[src/rtl/vga_stream_sink.sv]
`default_nettype none
// ============================================================================
//  Module   : vga_stream_sink
//  Purpose  : Avalon-ST 30-bit video sink that buffers pixels in a small FIFO,
//             locks to frame boundaries and drives registered VGA timing/colour.
//  Revision : 1.0 - initial release
// ============================================================================
module vga_stream_sink #(
   parameter int H_ACTIVE   = 640,
   parameter int H_FP       = 16,
   parameter int H_SYNC     = 96,
   parameter int H_BP       = 48,
   parameter int V_ACTIVE   = 480,
   parameter int V_FP       = 10,
   parameter int V_SYNC     = 2,
   parameter int V_BP       = 33,
   parameter int FIFO_DEPTH = 16
) (
   input  logic        clk,
   input  logic        reset,
   input  logic [29:0] data,
   input  logic        startofpacket,
   input  logic        endofpacket,
   input  logic        valid,
   output logic        ready,
   output logic [9:0]  vga_r,
   output logic [9:0]  vga_g,
   output logic [9:0]  vga_b,
   output logic        vga_hs_n,
   output logic        vga_vs_n,
   output logic        vga_blank_n,
   output logic        locked,
   output logic        underflow,
   output logic        frame_err
);

   localparam int c_h_total = H_ACTIVE + H_FP + H_SYNC + H_BP;
   localparam int c_v_total = V_ACTIVE + V_FP + V_SYNC + V_BP;
   localparam int c_hw      = $clog2(c_h_total + 1);
   localparam int c_vw      = $clog2(c_v_total + 1);
   localparam int c_aw      = $clog2(FIFO_DEPTH);
   localparam int c_cw      = c_aw + 1;

   localparam logic [c_hw-1:0] c_h_last  = c_hw'(c_h_total - 1);
   localparam logic [c_hw-1:0] c_h_act   = c_hw'(H_ACTIVE);
   localparam logic [c_hw-1:0] c_h_lpix  = c_hw'(H_ACTIVE - 1);
   localparam logic [c_hw-1:0] c_hs_beg  = c_hw'(H_ACTIVE + H_FP);
   localparam logic [c_hw-1:0] c_hs_end  = c_hw'(H_ACTIVE + H_FP + H_SYNC);
   localparam logic [c_vw-1:0] c_v_last  = c_vw'(c_v_total - 1);
   localparam logic [c_vw-1:0] c_v_act   = c_vw'(V_ACTIVE);
   localparam logic [c_vw-1:0] c_v_lline = c_vw'(V_ACTIVE - 1);
   localparam logic [c_vw-1:0] c_vs_beg  = c_vw'(V_ACTIVE + V_FP);
   localparam logic [c_vw-1:0] c_vs_end  = c_vw'(V_ACTIVE + V_FP + V_SYNC);
   localparam logic [c_cw-1:0] c_depth   = c_cw'(FIFO_DEPTH);

   typedef enum logic [0:0] {
      ST_SEEK   = 1'b0,
      ST_LOCKED = 1'b1
   } state_t;

   // FIFO word layout: {sop, eop, pixel}
   logic [31:0]     mem_q [FIFO_DEPTH];
   logic [c_aw-1:0] wr_ptr_q, rd_ptr_q;
   logic [c_cw-1:0] count_q;
   logic            rst_q;
   logic            w_push, w_pop, w_empty;
   logic [31:0]     w_head;

   logic [c_hw-1:0] h_q;
   logic [c_vw-1:0] v_q;
   logic            w_active, w_first, w_last, w_hs, w_vs;

   state_t          state_q, state_d;
   logic [29:0]     pix_d, rgb_q;
   logic            underflow_d, frame_err_d;
   logic            hs_n_q, vs_n_q, blank_n_q, underflow_q, frame_err_q;

   // rst_q keeps ready low for the first cycle after reset is released
   assign ready   = ~reset & ~rst_q & (count_q < c_depth);
   assign w_push  = valid & ready;
   assign w_empty = (count_q == '0);
   assign w_head  = mem_q[rd_ptr_q];

   always_ff @(posedge clk) begin
      if (w_push) begin
         mem_q[wr_ptr_q] <= {startofpacket, endofpacket, data};
      end
   end

   always_ff @(posedge clk) begin
      if (reset) begin
         wr_ptr_q <= '0;
         rd_ptr_q <= '0;
         count_q  <= '0;
         rst_q    <= 1'b1;
      end else begin
         rst_q <= 1'b0;
         if (w_push) wr_ptr_q <= wr_ptr_q + c_aw'(1);
         if (w_pop)  rd_ptr_q <= rd_ptr_q + c_aw'(1);
         case ({w_push, w_pop})
            2'b10:   count_q <= count_q + c_cw'(1);
            2'b01:   count_q <= count_q - c_cw'(1);
            default: count_q <= count_q;
         endcase
      end
   end

   always_ff @(posedge clk) begin
      if (reset) begin
         h_q <= '0;
         v_q <= '0;
      end else if (h_q == c_h_last) begin
         h_q <= '0;
         v_q <= (v_q == c_v_last) ? '0 : v_q + c_vw'(1);
      end else begin
         h_q <= h_q + c_hw'(1);
      end
   end

   assign w_active = (h_q < c_h_act) && (v_q < c_v_act);
   assign w_first  = (h_q == '0) && (v_q == '0);
   assign w_last   = (h_q == c_h_lpix) && (v_q == c_v_lline);
   assign w_hs     = (h_q >= c_hs_beg) && (h_q < c_hs_end);
   assign w_vs     = (v_q >= c_vs_beg) && (v_q < c_vs_end);

   always_ff @(posedge clk) begin
      if (reset) state_q <= ST_SEEK;
      else       state_q <= state_d;
   end

   always_comb begin
      state_d     = state_q;
      w_pop       = 1'b0;
      pix_d       = '0;
      underflow_d = 1'b0;
      frame_err_d = 1'b0;
      case (state_q)
         ST_SEEK: begin
            if (!w_empty) begin
               if (!w_head[31]) begin
                  w_pop = 1'b1;
               end else if (w_first) begin
                  w_pop   = 1'b1;
                  pix_d   = w_head[29:0];
                  state_d = ST_LOCKED;
                  if (w_head[30] != w_last) begin
                     frame_err_d = 1'b1;
                     state_d     = ST_SEEK;
                  end
               end
            end
         end
         ST_LOCKED: begin
            if (w_active) begin
               if (w_empty) begin
                  underflow_d = 1'b1;
                  state_d     = ST_SEEK;
               end else begin
                  w_pop = 1'b1;
                  if (w_head[31] && !w_first) begin
                     frame_err_d = 1'b1;
                     state_d     = ST_SEEK;
                  end else begin
                     // an eop anywhere but the last pixel, or a missing one there
                     pix_d = w_head[29:0];
                     if (w_head[30] != w_last) begin
                        frame_err_d = 1'b1;
                        state_d     = ST_SEEK;
                     end
                  end
               end
            end
         end
         default: state_d = ST_SEEK;
      endcase
   end

   always_ff @(posedge clk) begin
      if (reset) begin
         rgb_q       <= '0;
         hs_n_q      <= 1'b1;
         vs_n_q      <= 1'b1;
         blank_n_q   <= 1'b0;
         underflow_q <= 1'b0;
         frame_err_q <= 1'b0;
      end else begin
         rgb_q       <= pix_d;
         hs_n_q      <= ~w_hs;
         vs_n_q      <= ~w_vs;
         blank_n_q   <= w_active;
         underflow_q <= underflow_d;
         frame_err_q <= frame_err_d;
      end
   end

   assign vga_r       = rgb_q[29:20];
   assign vga_g       = rgb_q[19:10];
   assign vga_b       = rgb_q[9:0];
   assign vga_hs_n    = hs_n_q;
   assign vga_vs_n    = vs_n_q;
   assign vga_blank_n = blank_n_q;
   assign locked      = (state_q == ST_LOCKED);
   assign underflow   = underflow_q;
   assign frame_err   = frame_err_q;

endmodule
`default_nettype wire

[config.mk]
export PLATFORM = asap7
export DESIGN_NAME = vga_stream_sink
export DESIGN_NICKNAME = d
export VERILOG_FILES = /design/src/rtl/vga_stream_sink.sv
export SDC_FILE = /design/constraint.sdc
export NUM_CORES = 1
export LEC_CHECK = 0
export BUFFER_PORTS_ARGS = -buffer_cell BUFx2_ASAP7_75t_R
export CORE_MARGIN = 1
export CORE_UTILIZATION = 55
export CORNER = TC
export CTS_BUF_LIST = BUFx4_ASAP7_75t_R BUFx8_ASAP7_75t_R
export CTS_CLUSTER_DIAMETER = 5
export CTS_CLUSTER_SIZE = 16
export DETAILED_ROUTE_END_ITERATION = 6
export GPL_ROUTABILITY_DRIVEN = 0
export PLACE_DENSITY = 0.86
export SYNTH_ARGS = -nofsm -noshare
export SYNTH_HDL_FRONTEND = slang
export SYNTH_SLANG_ARGS = --single-unit
[constraint.sdc]
# times in ps, capacitances in fF
create_clock -name clk -period 400 [get_ports clk]
set_input_delay 80 -clock clk [delete_from_list [all_inputs] [get_ports clk]]
set_output_delay 80 -clock clk [all_outputs]
set_load 0.5 [all_outputs]
---- Word-level counts from Yosys, hierarchy flattened ----
Memory sizes are Yosys's and may differ from the RTL's. A register that Yosys moved wholly into a read port is not among the register bits.
Cells that the tools add are included.
storage, ports and cells
  memory bits (writable) .................. 512
  memories ................................ 1
  output and inout port bits .............. 37
  bits in registers ....................... 70
  logic and storage cells ................. 93
cells by class
  muxes and demuxes ....................... 37
  equality and inequality tests ........... 7
  bitwise gates (word level) .............. 9
  magnitude comparators ................... 7
  reduce and logical (&&, ||, !) cells .... 13
  $add $sub $neg .......................... 6
memories
  memory  words  width  read ports  clocked after Yosys merged registers in  wr ports  line  RTL
  mem_q   16     32     1           1                                        1         62    logic [31:0] mem_q [FIFO_DEPTH];
operators by type and width
  kind                                                                 number
  2-to-1 mux 30 bit                                                    6
  case mux 30 bit (2 select lines)                                     1
  equality test 10 bit (second input constant)                         3
  2-to-1 mux 1 bit                                                     23
  adder 10 x 1 -> 10 bit (second input constant)                       2
  zero test 10 bit                                                     2
  less-than comparator 10 bit (second input constant)                  2
  less-than comparator 10 x 9 -> 1 bit (second input constant)         2
  equality test 10 x 9 -> 1 bit (second input constant)                1
  greater-or-equal comparator 10 bit (second input constant)           1
  greater-or-equal comparator 10 x 9 -> 1 bit (second input constant)  1
  2-to-1 mux 10 bit                                                    1
  case mux 5 bit (2 select lines)                                      1
  adder 4 x 1 -> 4 bit (second input constant)                         2
  2-to-1 mux 4 bit                                                     2
  logical AND 1 bit                                                    6
  NOT 1 bit                                                            6
  case mux 1 bit (2 select lines)                                      3
  adder 5 x 1 -> 5 bit (second input constant)                         1
  zero test 5 bit                                                      1
  less-than comparator 5 bit (second input constant)                   1
  subtractor 5 x 1 -> 5 bit (second input constant)                    1
  AND 1 bit                                                            3
  OR reduction 3 bit                                                   1
  6 further kinds                                                      6

---- Depth between registers and ports, before layout ----
Gate-level depths: netlist (run 1).
  depth after elaboration ................. 8
  mapped depth ............................ 13

---- Worst setup path before layout (run 1) ----
Ideal clock, no wire load.
  path kind ............................... reg-to-reg
  start ................................... register (tool-made name)
  end ..................................... register count_q[3]
  setup time .............................. 20.6 ps
  path slack .............................. -27.3 ps
  arrival time ............................ 406.6 ps
  data required time ...................... 379.4 ps
  cell stages (with the launch flop) ...... 14
  period minus slack after synthesis ...... 427.3 ps
  path through ............................ DFFHQNx1 -> INVx1 -> BUFx3 -> OA211x2 -> OA33x2 -> AND3x1 -> AOI211x1 -> FAx1 -> INVx1 -> FAx1 -> INVx1 -> AND3x1 -> OR3x1 -> AOI21x1
RTL lines
  item                  line  RTL
  end signal, assigned  101   2'b10: count_q <= count_q + c_cw'(1);
  end signal, assigned  102   2'b01: count_q <= count_q - c_cw'(1);
  end signal, assigned  103   default: count_q <= count_q;
  end, declared         64    logic [c_cw-1:0] count_q;

==> results of run 1 <==
[repair_timing]
action | CTS | global route
pin swaps | 1 | 23
endpoints found under the setup margin | 6 | 23
resized for setup | 5 | 24
gates cloned | 0 | 7
setup buffers | 2 | 0
[final timing paths]
kind | from | endpoint | slack (ps) | depth (start not counted)
worst max-delay path | flop | rgb_q[18] | -78 | 7
worst min-delay path | reset | rst_q | 14 | 2
worst max register to register | flop | rgb_q[18] | -78 | 7
worst min register to register | rd_ptr_q[2] | flop | 55 | 1
[sequential cells by signal, indices dropped and copies added, names as in the netlist, named ones only]
register and flops:
vga_blank_n 1, vga_hs_n 1, rd_ptr_q 4, vga_vs_n 1, count_q 5, underflow 1
rgb_q 30, frame_err 1, locked 1, rst_q 1, h_q 10, wr_ptr_q 4
mem_q 512, v_q 10
[synth_stat cells (12+ instances only)]
master / count
AND2x2: 18
AND3x1: 95
AND4x1: 12
AO21x1: 391
BUFx2: 243
BUFx3: 16
DFFHQNx1: 586
INVx1: 317
NAND2x1: 409
NOR2x1: 388
OA211x2: 259
OA21x2: 162
OR3x1: 139
[where the power goes]
part	switching (mW)	internal, mW
clock	0.714	0.771
combinational	0.685	0.787
sequential	0.104	1.98
[cell families (layout without fill, tap and decap cells)]
family          Yosys count  count (layout)  share of synthesized area
compound gates          827             827                     0.2155
xor+xnor                 10              10                   0.004245
fa+ha+maj                 2               2                   0.001061
buf+inv                 578             607                    0.08642
flops                   586             586                     0.4442
simple gates           1086            1086                     0.2485
[layer usage]
| layer | part of all wire | GRT usage | vias to the layer above |
|---|---|---|---|
| M6 | 0 | 0 | 0 |
| M3 | 0.49 | 0.2329 | 1745 |
| M1 | - | - | 10077 |
| M2 | 0.34 | 0.2639 | 13900 |
| M4 | 0.14 | 0.02508 | 192 |
| M5 | 0.029 | 0.02745 | 2 |
| M7 | 0 | 0 | - |
[worst reg2reg max path, delay by kind of cell, from the launching register on]
family | cells | stage delay, ps
buffers and inverters | 3 | 77
AO/OA/AOI/OAI | 2 | 273
flip-flops | 1 | 73
AND/OR/NAND/NOR | 2 | 51
[stage by stage]
stage | worst slack [ps] | setup TNS, ps | instances
floorplan | -17.60 | -26.58 | 3089
global placement | -17.94 | -25.79 | 3221
detailed placement | -21.04 | -45.13 | 3221
CTS | -14.05 | -26.54 | 3354
global route | -30.52 | -209.1 | 3361
finish | -77.51 | -623.3 | 3361
[area by class of cell]
| class | instances | share of cell area |
|---|---|---|
| timing repair buffer | 159 | 0.03972 |
| clock inverter | 45 | 0.01469 |
| clock buffer | 86 | 0.03599 |
| sequential | 586 | 0.4170 |
| inverter | 317 | 0.03396 |
| tap | 243 | 0.01728 |
| multi-input combinational | 1925 | 0.4414 |
==> PnR_summary.wiki, run 1 <==
{| class="wikitable"
! Metric !! Value
|-
| Slowest cell delay on critical path || between 100 and 150 ps
|-
| Number of buffers inserted by hold repair at cts || 0
|-
| Die ar. || between 800 and 900 um2
|-
| Via count of the routed design || 25916
|-
| Yosys reg bits || 586
|-
| Sink count of the clock tree || ~590
|-
| Crit-path max FO || 174
|-
| Total wirelength of the detailed-routed design || roughly 7700 um
|-
| Detailed Route Iter0 Violations || between 800 and 900
|-
| DRC violation count after routing || 0
|-
| Final worst slack || -77.51 ps
|-
| DR pass1 iterations || 4
|-
| Required time of the critical path || 486 ps
|-
| Later-pin clock latency in the skew report || 93 ps
|-
| Floorplan row count || just under 100
|-
| Wire length of the first global-routing pass || 11940 um
|-
| Global-route congestion overflow total || 0
|-
| Die width || 28.45 um
|-
| Slew of the pin with the lowest slew margin || between 400 and 500 ps
|-
| Worst setup path class || reg -> reg
|-
| Share of final-layout standard cells stronger than drive strength 1 || 0.2437
|-
| M2 wire length || 2645 um
|-
| Via density per instance || just under 8
|-
| Utilization after layout || 0.5928
|-
| Number of global-route vias before repair || between 20000 and 25000
|-
| Max-slew headroom || -0.4530
|-
| Fin. max-slew vios || 153
|-
| Clock transition at the registers of the reported paths || 16 ps
|-
| Length of routed M4 wiring || ~1000 um
|-
| WL per Instance || roughly 2.3 um
|-
| Critical Path End Type || flop
|-
| Cell family contributing the most delay on the critical path || compound AO/OA/AOI/OAI gates
|-
| Clock Skews || between 7 and 8 ps
|-
| Max frequency || about 2100 MHz
|-
| Number of nets with antenna violations after routing || 0
|-
| Layout Area Growth over Synthesis || 6.580%
|-
| Final hold violations || 0
|-
| Chip height || 28.45 um
|-
| Final worst path period share || 1.194
|-
| Minimum hold slack || 14.47 ps
|-
| Post-Syn Instances || approximately 3100
|-
| Post-synthesis sequential area ratio || 0.4442
|-
| Yosys cell types || 31
|-
| # port buffers || slightly above 70
|-
| Most frequent standard cell in the layout excluding fill and tap cells || DFFHQNx1
|-
| Largest area contributor in the netlist || DFFHQNx1
|-
| Total placed instance area || 386.7 um2
|-
| Most used flip-flop cell after synthesis || DFFHQNx1
|-
| Sequential cell area in the final layout || roughly 170 um2
|-
| GRT Resource Usage Total || 0.1128
|-
| Cell area after layout || between 400 and 500 um2
|-
| Maximum ir drop on the vdd rail || between 6000 and 7000 uV
|-
| Violated checks || max-slew violations, negative setup slack
|-
| Total inserted antenna cells || 0
|-
| Clock tree from TritonCTS || done
|-
| Multi-input gate area in the final layout || approximately 180 um2
|-
| Share of synthesized flip-flops with an asynchronous set or reset || 0
|-
| Max H-tree Level || 3
|-
| Most frequent cell on the critical path || BUFx12f
|-
| Filler Cells Inserted || 3203
|-
| Worst-path cell chain || BUFx12f, BUFx3, BUFx12f, OA211x2, OR3x1, AND3x1, OA21x2
|-
| Post-Synthesis Net Count || about 3100
|-
| Min Clock Period, post-route || between 400 and 500 ps
|-
| Starting Density || 0.5562
|-
| Netlist area before placement || about 380 um2
|-
| Max-cap violation count || 0
|-
| Area of the core || 691.6 um2
|-
| Top library cells by usage in the layout, fill and taps aside || 583 x DFFHQNx1, 404 x NAND2x1, 391 x AO21x1, 388 x NOR2x1, 314 x INVx1
|-
| Leakage power of the design || 398.0 nW
|-
| Outcome || complete, but fails checks
|-
| Overall power of the completed layout || between 5 and 6 mW
|-
| M3 wire len || 3780 um
|-
| Clock root buffer master || BUFx8
|-
| Power Density || between 10000 and 15000 mW/mm2
|-
| Cells taking the most area after synthesis || DFFHQNx1 44%, NAND2x1 9.3%, AO21x1 8.9%
|-
| Crit path max-delay cell type || OA211x2
|-
| Pin count of the biggest net entering global routing || ~170
|-
| Final setup violating endpoints || 15
|-
| Syn. warnings || 1
|-
| Num ports || 72
|-
| TritonCTS Buffers || a little over 70
|-
| Tightest Hold Check Type || in -> reg
|-
| Bufs and invs on worst path || 3
|-
| HPWL after detailed placement || around 4300 um
|-
| Setup repair after global routing missed its margin || true
|-
| Number of buffers on the longest clock path || 3
|-
| Top-area cell type share of the netlist area || 0.4442
|-
| Layout Nets || ~3100
|-
| Post-Synthesis Mean Instance Area || around 0.12 um2
|-
| Arr. time, crit path || 564 ps
|-
| Kind of launch point of the worst setup path || flop
|}
(Power assumes the default switching activity.)
==> inputs of run 2 (changes only) <==
--- a/config.mk
+++ b/config.mk
@@ -6,7 +6,7 @@
 export NUM_CORES = 1
 export LEC_CHECK = 0
 export BUFFER_PORTS_ARGS = -buffer_cell BUFx2_ASAP7_75t_R
-export CORE_MARGIN = 1
+export CORE_MARGIN = 2
 export CORE_UTILIZATION = 55
 export CORNER = TC
 export CTS_BUF_LIST = BUFx4_ASAP7_75t_R BUFx8_ASAP7_75t_R
@@ -15,6 +15,7 @@
 export DETAILED_ROUTE_END_ITERATION = 6
 export GPL_ROUTABILITY_DRIVEN = 0
 export PLACE_DENSITY = 0.86
+export SETUP_SLACK_MARGIN = 2.0
 export SYNTH_ARGS = -nofsm -noshare
 export SYNTH_HDL_FRONTEND = slang
 export SYNTH_SLANG_ARGS = --single-unit
==> PnR_summary.wiki, run 2 (synthesis gave the netlist of run 1 again) <==
{| class="wikitable"
! Metric !! Value
|-
| Outcome || complete, but fails checks (unchanged)
|-
| Violated checks || max-slew violations, negative setup slack (unchanged)
|-
| Top library cells by usage in the layout, fill and taps aside || 583 x DFFHQNx1, 409 x NAND2x1, 391 x AO21x1, 388 x NOR2x1, 314 x INVx1 (was 583 x DFFHQNx1, 404 x NAND2x1, 391 x AO21x1, 388 x NOR2x1, 314 x INVx1)
|-
| Worst Min Path Start || reset (unchanged)
|-
| Power Density || 12150 mW/mm2 (was 12300 mW/mm2)
|-
| # port buffers || 71 (unchanged)
|-
| HPWL after detailed placement || 4401 um (was 4294 um)
|-
| Number of buffers inserted by hold repair at cts || 0 (unchanged)
|-
| Global-route congestion overflow total || 0 (unchanged)
|-
| M3 wire len || 3743 um (was 3780 um)
|-
| Final setup violating endpoints || 14 (was 15)
|-
| Layout Area Growth over Synthesis || 5.985% (was 6.580%)
|-
| Fin cells || 3344 (was 3361)
|-
| Number of global-route vias before repair || 23504 (was 23920)
|-
| Post-Place Worst Slack || -18.80 ps (was -21.04 ps)
|-
| GRT Resource Usage Total || 0.09622 (was 0.1128)
|-
| Num ports || 72 (unchanged)
|-
| Clock root buffer master || BUFx8 (unchanged)
|-
| Tightest Hold Check Type || in -> reg (unchanged)
|-
| Clock transition at the registers of the reported paths || 18 ps (was 16 ps)
|-
| Share of final-layout standard cells stronger than drive strength 1 || 0.2380 (was 0.2437)
|-
| Setup repair after global routing missed its margin || true (unchanged)
|-
| Max H-tree Level || 3 (unchanged)
|-
| Kind of launch point of the worst setup path || flop (unchanged)
|-
| Register ranked first by flip-flop count || mem_q (unchanged)
|-
| Detailed Route Iter0 Violations || 707 (was 836)
|-
| Number of flip-flops in the largest register || 512 (unchanged)
|-
| Placed insts || 3217 (was 3221)
|-
| Maximum ir drop on the vdd rail || 7131 uV (was 6064 uV)
|-
| Fin. max-slew vios || 77 (was 153)
|-
| Final hold violations || 0 (unchanged)
|-
| Floorplan row count || 97 (unchanged)
|-
| Final total negative setup slack || -548.5 ps (was -623.3 ps)
|-
| Clock tree from TritonCTS || done (unchanged)
|-
| M2 wire length || 2661 um (was 2645 um)
|-
| WL per Instance || 2.282 um (was 2.291 um)
|-
| Final worst slack || -79.02 ps (was -77.51 ps)
|-
| Max frequency || 2088 MHz (was 2094 MHz)
|-
| Layout Nets || 3085 (was 3098)
|-
| Chip height || 30.45 um (was 28.45 um)
|-
| Slew of the pin with the lowest slew margin || 375.0 ps (was 465.0 ps)
|-
| Pin count of the biggest net entering global routing || 191 (was 169)
|-
| Final worst path period share || 1.198 (was 1.194)
|-
| Most frequent standard cell in the layout excluding fill and tap cells || DFFHQNx1 (unchanged)
|-
| Length of routed M4 wiring || 981 um (was 1048 um)
|-
| Max-slew headroom || -0.1720 (was -0.4530)
|-
| Sink count of the clock tree || 586 (unchanged)
|-
| Worst setup path class || reg -> reg (unchanged)
|-
| TritonCTS Buffers || 68 (was 72)
|-
| Critical Path End Type || flop (unchanged)
|-
| Clock Skews || 6.566 ps (was 7.989 ps)
|-
| Utilization after layout || 0.5907 (was 0.5928)
|-
| Die ar. || 926.9 um2 (was 809.1 um2)
|-
| Via density per instance || 7.654 (was 7.711)
|-
| Filler Cells Inserted || 3168 (was 3203)
|-
| Number of nets with antenna violations after routing || 0 (unchanged)
|-
| Via count of the routed design || 25596 (was 25916)
|-
| Total inserted antenna cells || 0 (unchanged)
|-
| Starting Density || 0.5574 (was 0.5562)
|-
| Required time of the critical path || 484 ps (was 486 ps)
|-
| Later-pin clock latency in the skew report || 91 ps (was 93 ps)
|-
| Die width || 30.45 um (was 28.45 um)
|-
| Leading registers by flop count || mem_q: 512 flops, rgb_q: 30 flops (unchanged)
|-
| Total wirelength of the detailed-routed design || 7630 um (was 7699 um)
|-
| Crit-path max FO || 190 (was 174)
|-
| Arr. time, crit path || 563 ps (was 564 ps)
|-
| DR pass1 iterations || 4 (unchanged)
|-
| Area of the core || 690.2 um2 (was 691.6 um2)
|-
| Min Clock Period, post-route || 479.0 ps (was 477.5 ps)
|-
| Leakage power of the design || 393.5 nW (was 398.0 nW)
|-
| DRC violation count after routing || 0 (unchanged)
|-
| Wire length of the first global-routing pass || 11910 um (was 11940 um)
|-
| Max-cap violation count || 0 (unchanged)
|-
| Number of buffers on the longest clock path || 3 (unchanged)
|}
run 2: cell types whose count changed in the layout (fill, tap and decap cells not counted), sizes merged:
| cell | before | now |
|---|---|---|
| BUF | 245 | 226 |
| CKINVDC | 9 | 11 |
run 2: critical path, stage by stage (launching register included):
cell      delay (ps)
DFFHQNx3          73
BUFx12f           28
BUFx3             21
BUFx6f            24
BUFx12f           39
OA211x2           93
OR3x1             32
AND3x1            19
OA21x2            24
run 2: area by class of cell:
cell class / count / area, um2 / area share
clock buffer: 76 / 13.15 / 0.03226
tap: 243 / 7.086 / 0.01738
timing repair buffer: 150 / 14.80 / 0.03630
inverter: 317 / 13.92 / 0.03415
clock inverter: 47 / 7.115 / 0.01745
sequential: 586 / 171.0 / 0.4193
multi-input combinational: 1925 / 180.7 / 0.4431
run 2: repair_timing:
item / in CTS / in global routing
gates cloned: 0 / 1
gates resized for setup: 3 / 8
pin swaps: 1 / 6
endpoints found under the setup margin: 8 / 23
setup buffers: 1 / 2
run 2: path summary, 6_finish.rpt:
path / slack [ps] / endpoint / cells after the start
min reg2reg: 54 / flop / 1
min: 16 / rst_q / 2
max reg2reg: -79 / rgb_q[8] / 8
max: -79 / rgb_q[8] / 8
run 2: per-layer routing:
metal,global-route usage,part of all wire,vias to the layer above
M3,0.1980,0.49,1601
M5,0.02218,0.032,0
M2,0.2237,0.35,13758
M7,0,0,-
M4,0.02338,0.13,190
M6,0,0,0
M1,-,-,10047
run 2: where the power goes:
group          switching, mW  internal, mW
combinational          0.678         0.754
sequential             0.104          1.98
clock                  0.727         0.708
total                   1.51          3.44
run 2: through the flow:
step / hold slack [ps] / cell area [um2] / power, mW
3_3_place_gp: 50.88 / 386.3 / 3.517
4_1_cts: 11.53 / 406.9 / 4.929
5_1_grt: 10.68 / 407.7 / 5.080
3_5_place_dp: 51.33 / 386.3 / 3.535
2_1_floorplan: 53.59 / 384.8 / 3.400
6_report: 15.79 / 407.7 / 4.952
==> inputs of run 3 (changes only) <==
--- a/config.mk
+++ b/config.mk
@@ -6,6 +6,7 @@
 export NUM_CORES = 1
 export LEC_CHECK = 0
 export BUFFER_PORTS_ARGS = -buffer_cell BUFx2_ASAP7_75t_R
+export CORE_ASPECT_RATIO = 1.25
 export CORE_MARGIN = 2
 export CORE_UTILIZATION = 55
 export CORNER = TC
==> PnR_summary.wiki, run 3 (synthesis gave the netlist of run 1 again) <==
{| class="wikitable"
! Metric !! Value
|-
| Power Density || 11730 mW/mm2 (was 12150 mW/mm2)
|-
| Sequential cell area in the final layout || 171.0 um2 (unchanged)
|-
| Clock transition at the registers of the reported paths || 20 ps (was 18 ps)
|-
| WL per Instance || 2.323 um (was 2.282 um)
|-
| Outcome || complete, but fails checks (unchanged)
|-
| Slew of the pin with the lowest slew margin || 305.6 ps (was 375.0 ps)
|-
| Num ports || 72 (unchanged)
|-
| Detailed Route Iter0 Violations || 760 (was 707)
|-
| Final worst path period share || 1.051 (was 1.198)
|-
| Max frequency || 2379 MHz (was 2088 MHz)
|-
| Bufs and invs on worst path || 3 (was 4)
|-
| Number of buffers inserted by hold repair at cts || 0 (unchanged)
|-
| Setup repair after global routing missed its margin || true (unchanged)
|-
| Worst setup path class || reg -> reg (unchanged)
|-
| Clock tree from TritonCTS || done (unchanged)
|-
| Arr. time, crit path || 497 ps (was 563 ps)
|-
| Total inserted antenna cells || 0 (unchanged)
|-
| Crit-path max FO || 10 (was 190)
|-
| Floorplan row count || 108 (was 97)
|-
| Via density per instance || 7.737 (was 7.654)
|-
| Max H-tree Level || 2 (was 3)
|-
| Number of buffers on the longest clock path || 3 (unchanged)
|-
| Slowest cell delay on critical path || 77 ps (was 93 ps)
|-
| Number of global-route vias before repair || 23688 (was 23504)
|-
| Global-route congestion overflow total || 0 (unchanged)
|-
| Clock Skews || 6.835 ps (was 6.566 ps)
|-
| Later-pin clock latency in the skew report || 92 ps (was 91 ps)
|-
| Number of flip-flops in the largest register || 512 (unchanged)
|-
| Final worst slack || -20.36 ps (was -79.02 ps)
|-
| Violated checks || negative setup slack (was max-slew violations, negative setup slack)
|-
| Crit path max-delay cell type || DFFHQNx3 (was OA211x2)
|-
| Final setup violating endpoints || 17 (was 14)
|-
| Cell area after layout || 402.6 um2 (was 407.7 um2)
|-
| Layout Area Growth over Synthesis || 4.658% (was 5.985%)
|-
| Register ranked first by flip-flop count || mem_q (unchanged)
|-
| HPWL after detailed placement || 4578 um (was 4401 um)
|-
| Leading registers by flop count || mem_q: 512 flops, rgb_q: 30 flops (unchanged)
|-
| Max-slew headroom || 0.04506 (was -0.1720)
|-
| Total wirelength of the detailed-routed design || 7653 um (was 7630 um)
|-
| GRT Resource Usage Total || 0.09678 (was 0.09622)
|-
| Overall power of the completed layout || 4.723 mW (was 4.952 mW)
|-
| Filler Cells Inserted || 3217 (was 3168)
|-
| Critical Path End Type || flop (unchanged)
|-
| Die ar. || 928.2 um2 (was 926.9 um2)
|-
| # port buffers || 71 (unchanged)
|-
| Layout Nets || 3077 (was 3085)
|-
| Final hold violations || 0 (unchanged)
|-
| Required time of the critical path || 477 ps (was 484 ps)
|-
| Top library cells by usage in the layout, fill and taps aside || 583 x DFFHQNx1, 407 x NAND2x1, 390 x AO21x1, 388 x NOR2x1, 314 x INVx1 (was 583 x DFFHQNx1, 409 x NAND2x1, 391 x AO21x1, 388 x NOR2x1, 314 x INVx1)
|-
| Max-cap violation count || 0 (unchanged)
|-
| Fin cells || 3295 (was 3344)
|-
| Kind of launch point of the worst setup path || flop (unchanged)
|-
| Chip height || 33.57 um (was 30.45 um)
|-
| DRC violation count after routing || 0 (unchanged)
|-
| Min Clock Period, post-route || 420.4 ps (was 479.0 ps)
|-
| Setup slack on the worst flop-to-flop path || -20 ps (was -79 ps)
|-
| Starting Density || 0.5590 (was 0.5574)
|-
| Minimum hold slack || 15.03 ps (was 15.79 ps)
|-
| Number of nets with antenna violations after routing || 0 (unchanged)
|-
| Clock root buffer master || BUFx8 (unchanged)
|-
| Wire length of the first global-routing pass || 11950 um (was 11910 um)
|-
| Pin count of the biggest net entering global routing || 153 (was 191)
|-
| Multi-input gate area in the final layout || 180.8 um2 (was 180.7 um2)
|-
| Worst-path cell chain || BUFx12f, NAND2x1, OA211x2, OA33x2, AND3x4, AOI211x1, FAx1, INVx1, FAx1, INVx1, AND3x1, OR3x1, AOI21x1 (was BUFx12f, BUFx3, BUFx6f, BUFx12f, OA211x2, OR3x1, AND3x1, OA21x2)
|-
| Total placed instance area || 386.6 um2 (was 386.3 um2)
|-
| Cell family contributing the most delay on the critical path || simple AND/OR/NAND/NOR gates (was compound AO/OA/AOI/OAI gates)
|-
| Via count of the routed design || 25492 (was 25596)
|-
| Maximum ir drop on the vdd rail || 7060 uV (was 7131 uV)
|-
| Fin. max-slew vios || 0 (was 77)
|-
| Leakage power of the design || 390.3 nW (was 393.5 nW)
|-
| Most frequent standard cell in the layout excluding fill and tap cells || DFFHQNx1 (unchanged)
|-
| Placed insts || 3199 (was 3217)
|-
| TritonCTS Buffers || 53 (was 68)
|-
| Tightest Hold Check Type || in -> reg (unchanged)
|-
| DR pass1 iterations || 4 (unchanged)
|-
| Area of the core || 688.1 um2 (was 690.2 um2)
|-
| Share of final-layout standard cells stronger than drive strength 1 || 0.2335 (was 0.2380)
|-
| Die width || 27.65 um (was 30.45 um)
|-
| Sink count of the clock tree || 586 (unchanged)
|}
[run 3: where the power goes]
| group | internal [mW] | switching (mW) | total [mW] |
|---|---|---|---|
| Sequential | 1.98 | 0.105 | 2.08 |
| Clock | 0.586 | 0.634 | 1.22 |
| Combinational | 0.742 | 0.679 | 1.42 |
| Total | 3.30 | 1.42 | 4.72 |
[run 3: final timing paths]
path | start | end | cells past startpoint
hold reg to reg | rd_ptr_q[2] | flop | 1
setup reg to reg | flop | count_q[3] | 13
hold / removal | reset | rst_q | 2
setup / recovery | flop | count_q[3] | 13
[run 3: cell type report]
type                            instances  area share
Clock buffer                           66     0.02814
Clock inverter                         28    0.009670
Inverter                              317     0.03459
Multi-Input combinational cell       1925      0.4491
Sequential cell                       586      0.4246
Tap cell                              216     0.01565
Timing Repair Buffer                  157     0.03824
[run 3: what timing repair did]
action / CTS / global route
setup buffers: 1 / 0
endpoints found under the hold margin: 0 / 0
pin swaps: 1 / 8
gates resized for setup: 5 / 15
setup endpoints to repair: 12 / 21
cloned: 0 / 1
[run 3: routing by layer]
layer  wire, um  GRT usage
M7            0          0
M6            0          0
M5          213    0.01938
M4          885    0.01715
M3         3956     0.2134
M2         2598     0.2156
[run 3: metrics by stage]
| step | setup TNS [ps] | setup WS, ps | util |
|---|---|---|---|
| floorplan | -26.58 | -17.60 | - |
| global placement | -29.07 | -18.63 | 0.5618 |
| detailed placement | -62.08 | -20.64 | 0.5618 |
| CTS | -23.94 | -17.04 | 0.5843 |
| global route | -70.57 | -33.57 | 0.5851 |
| finish | -109.0 | -20.36 | 0.5851 |
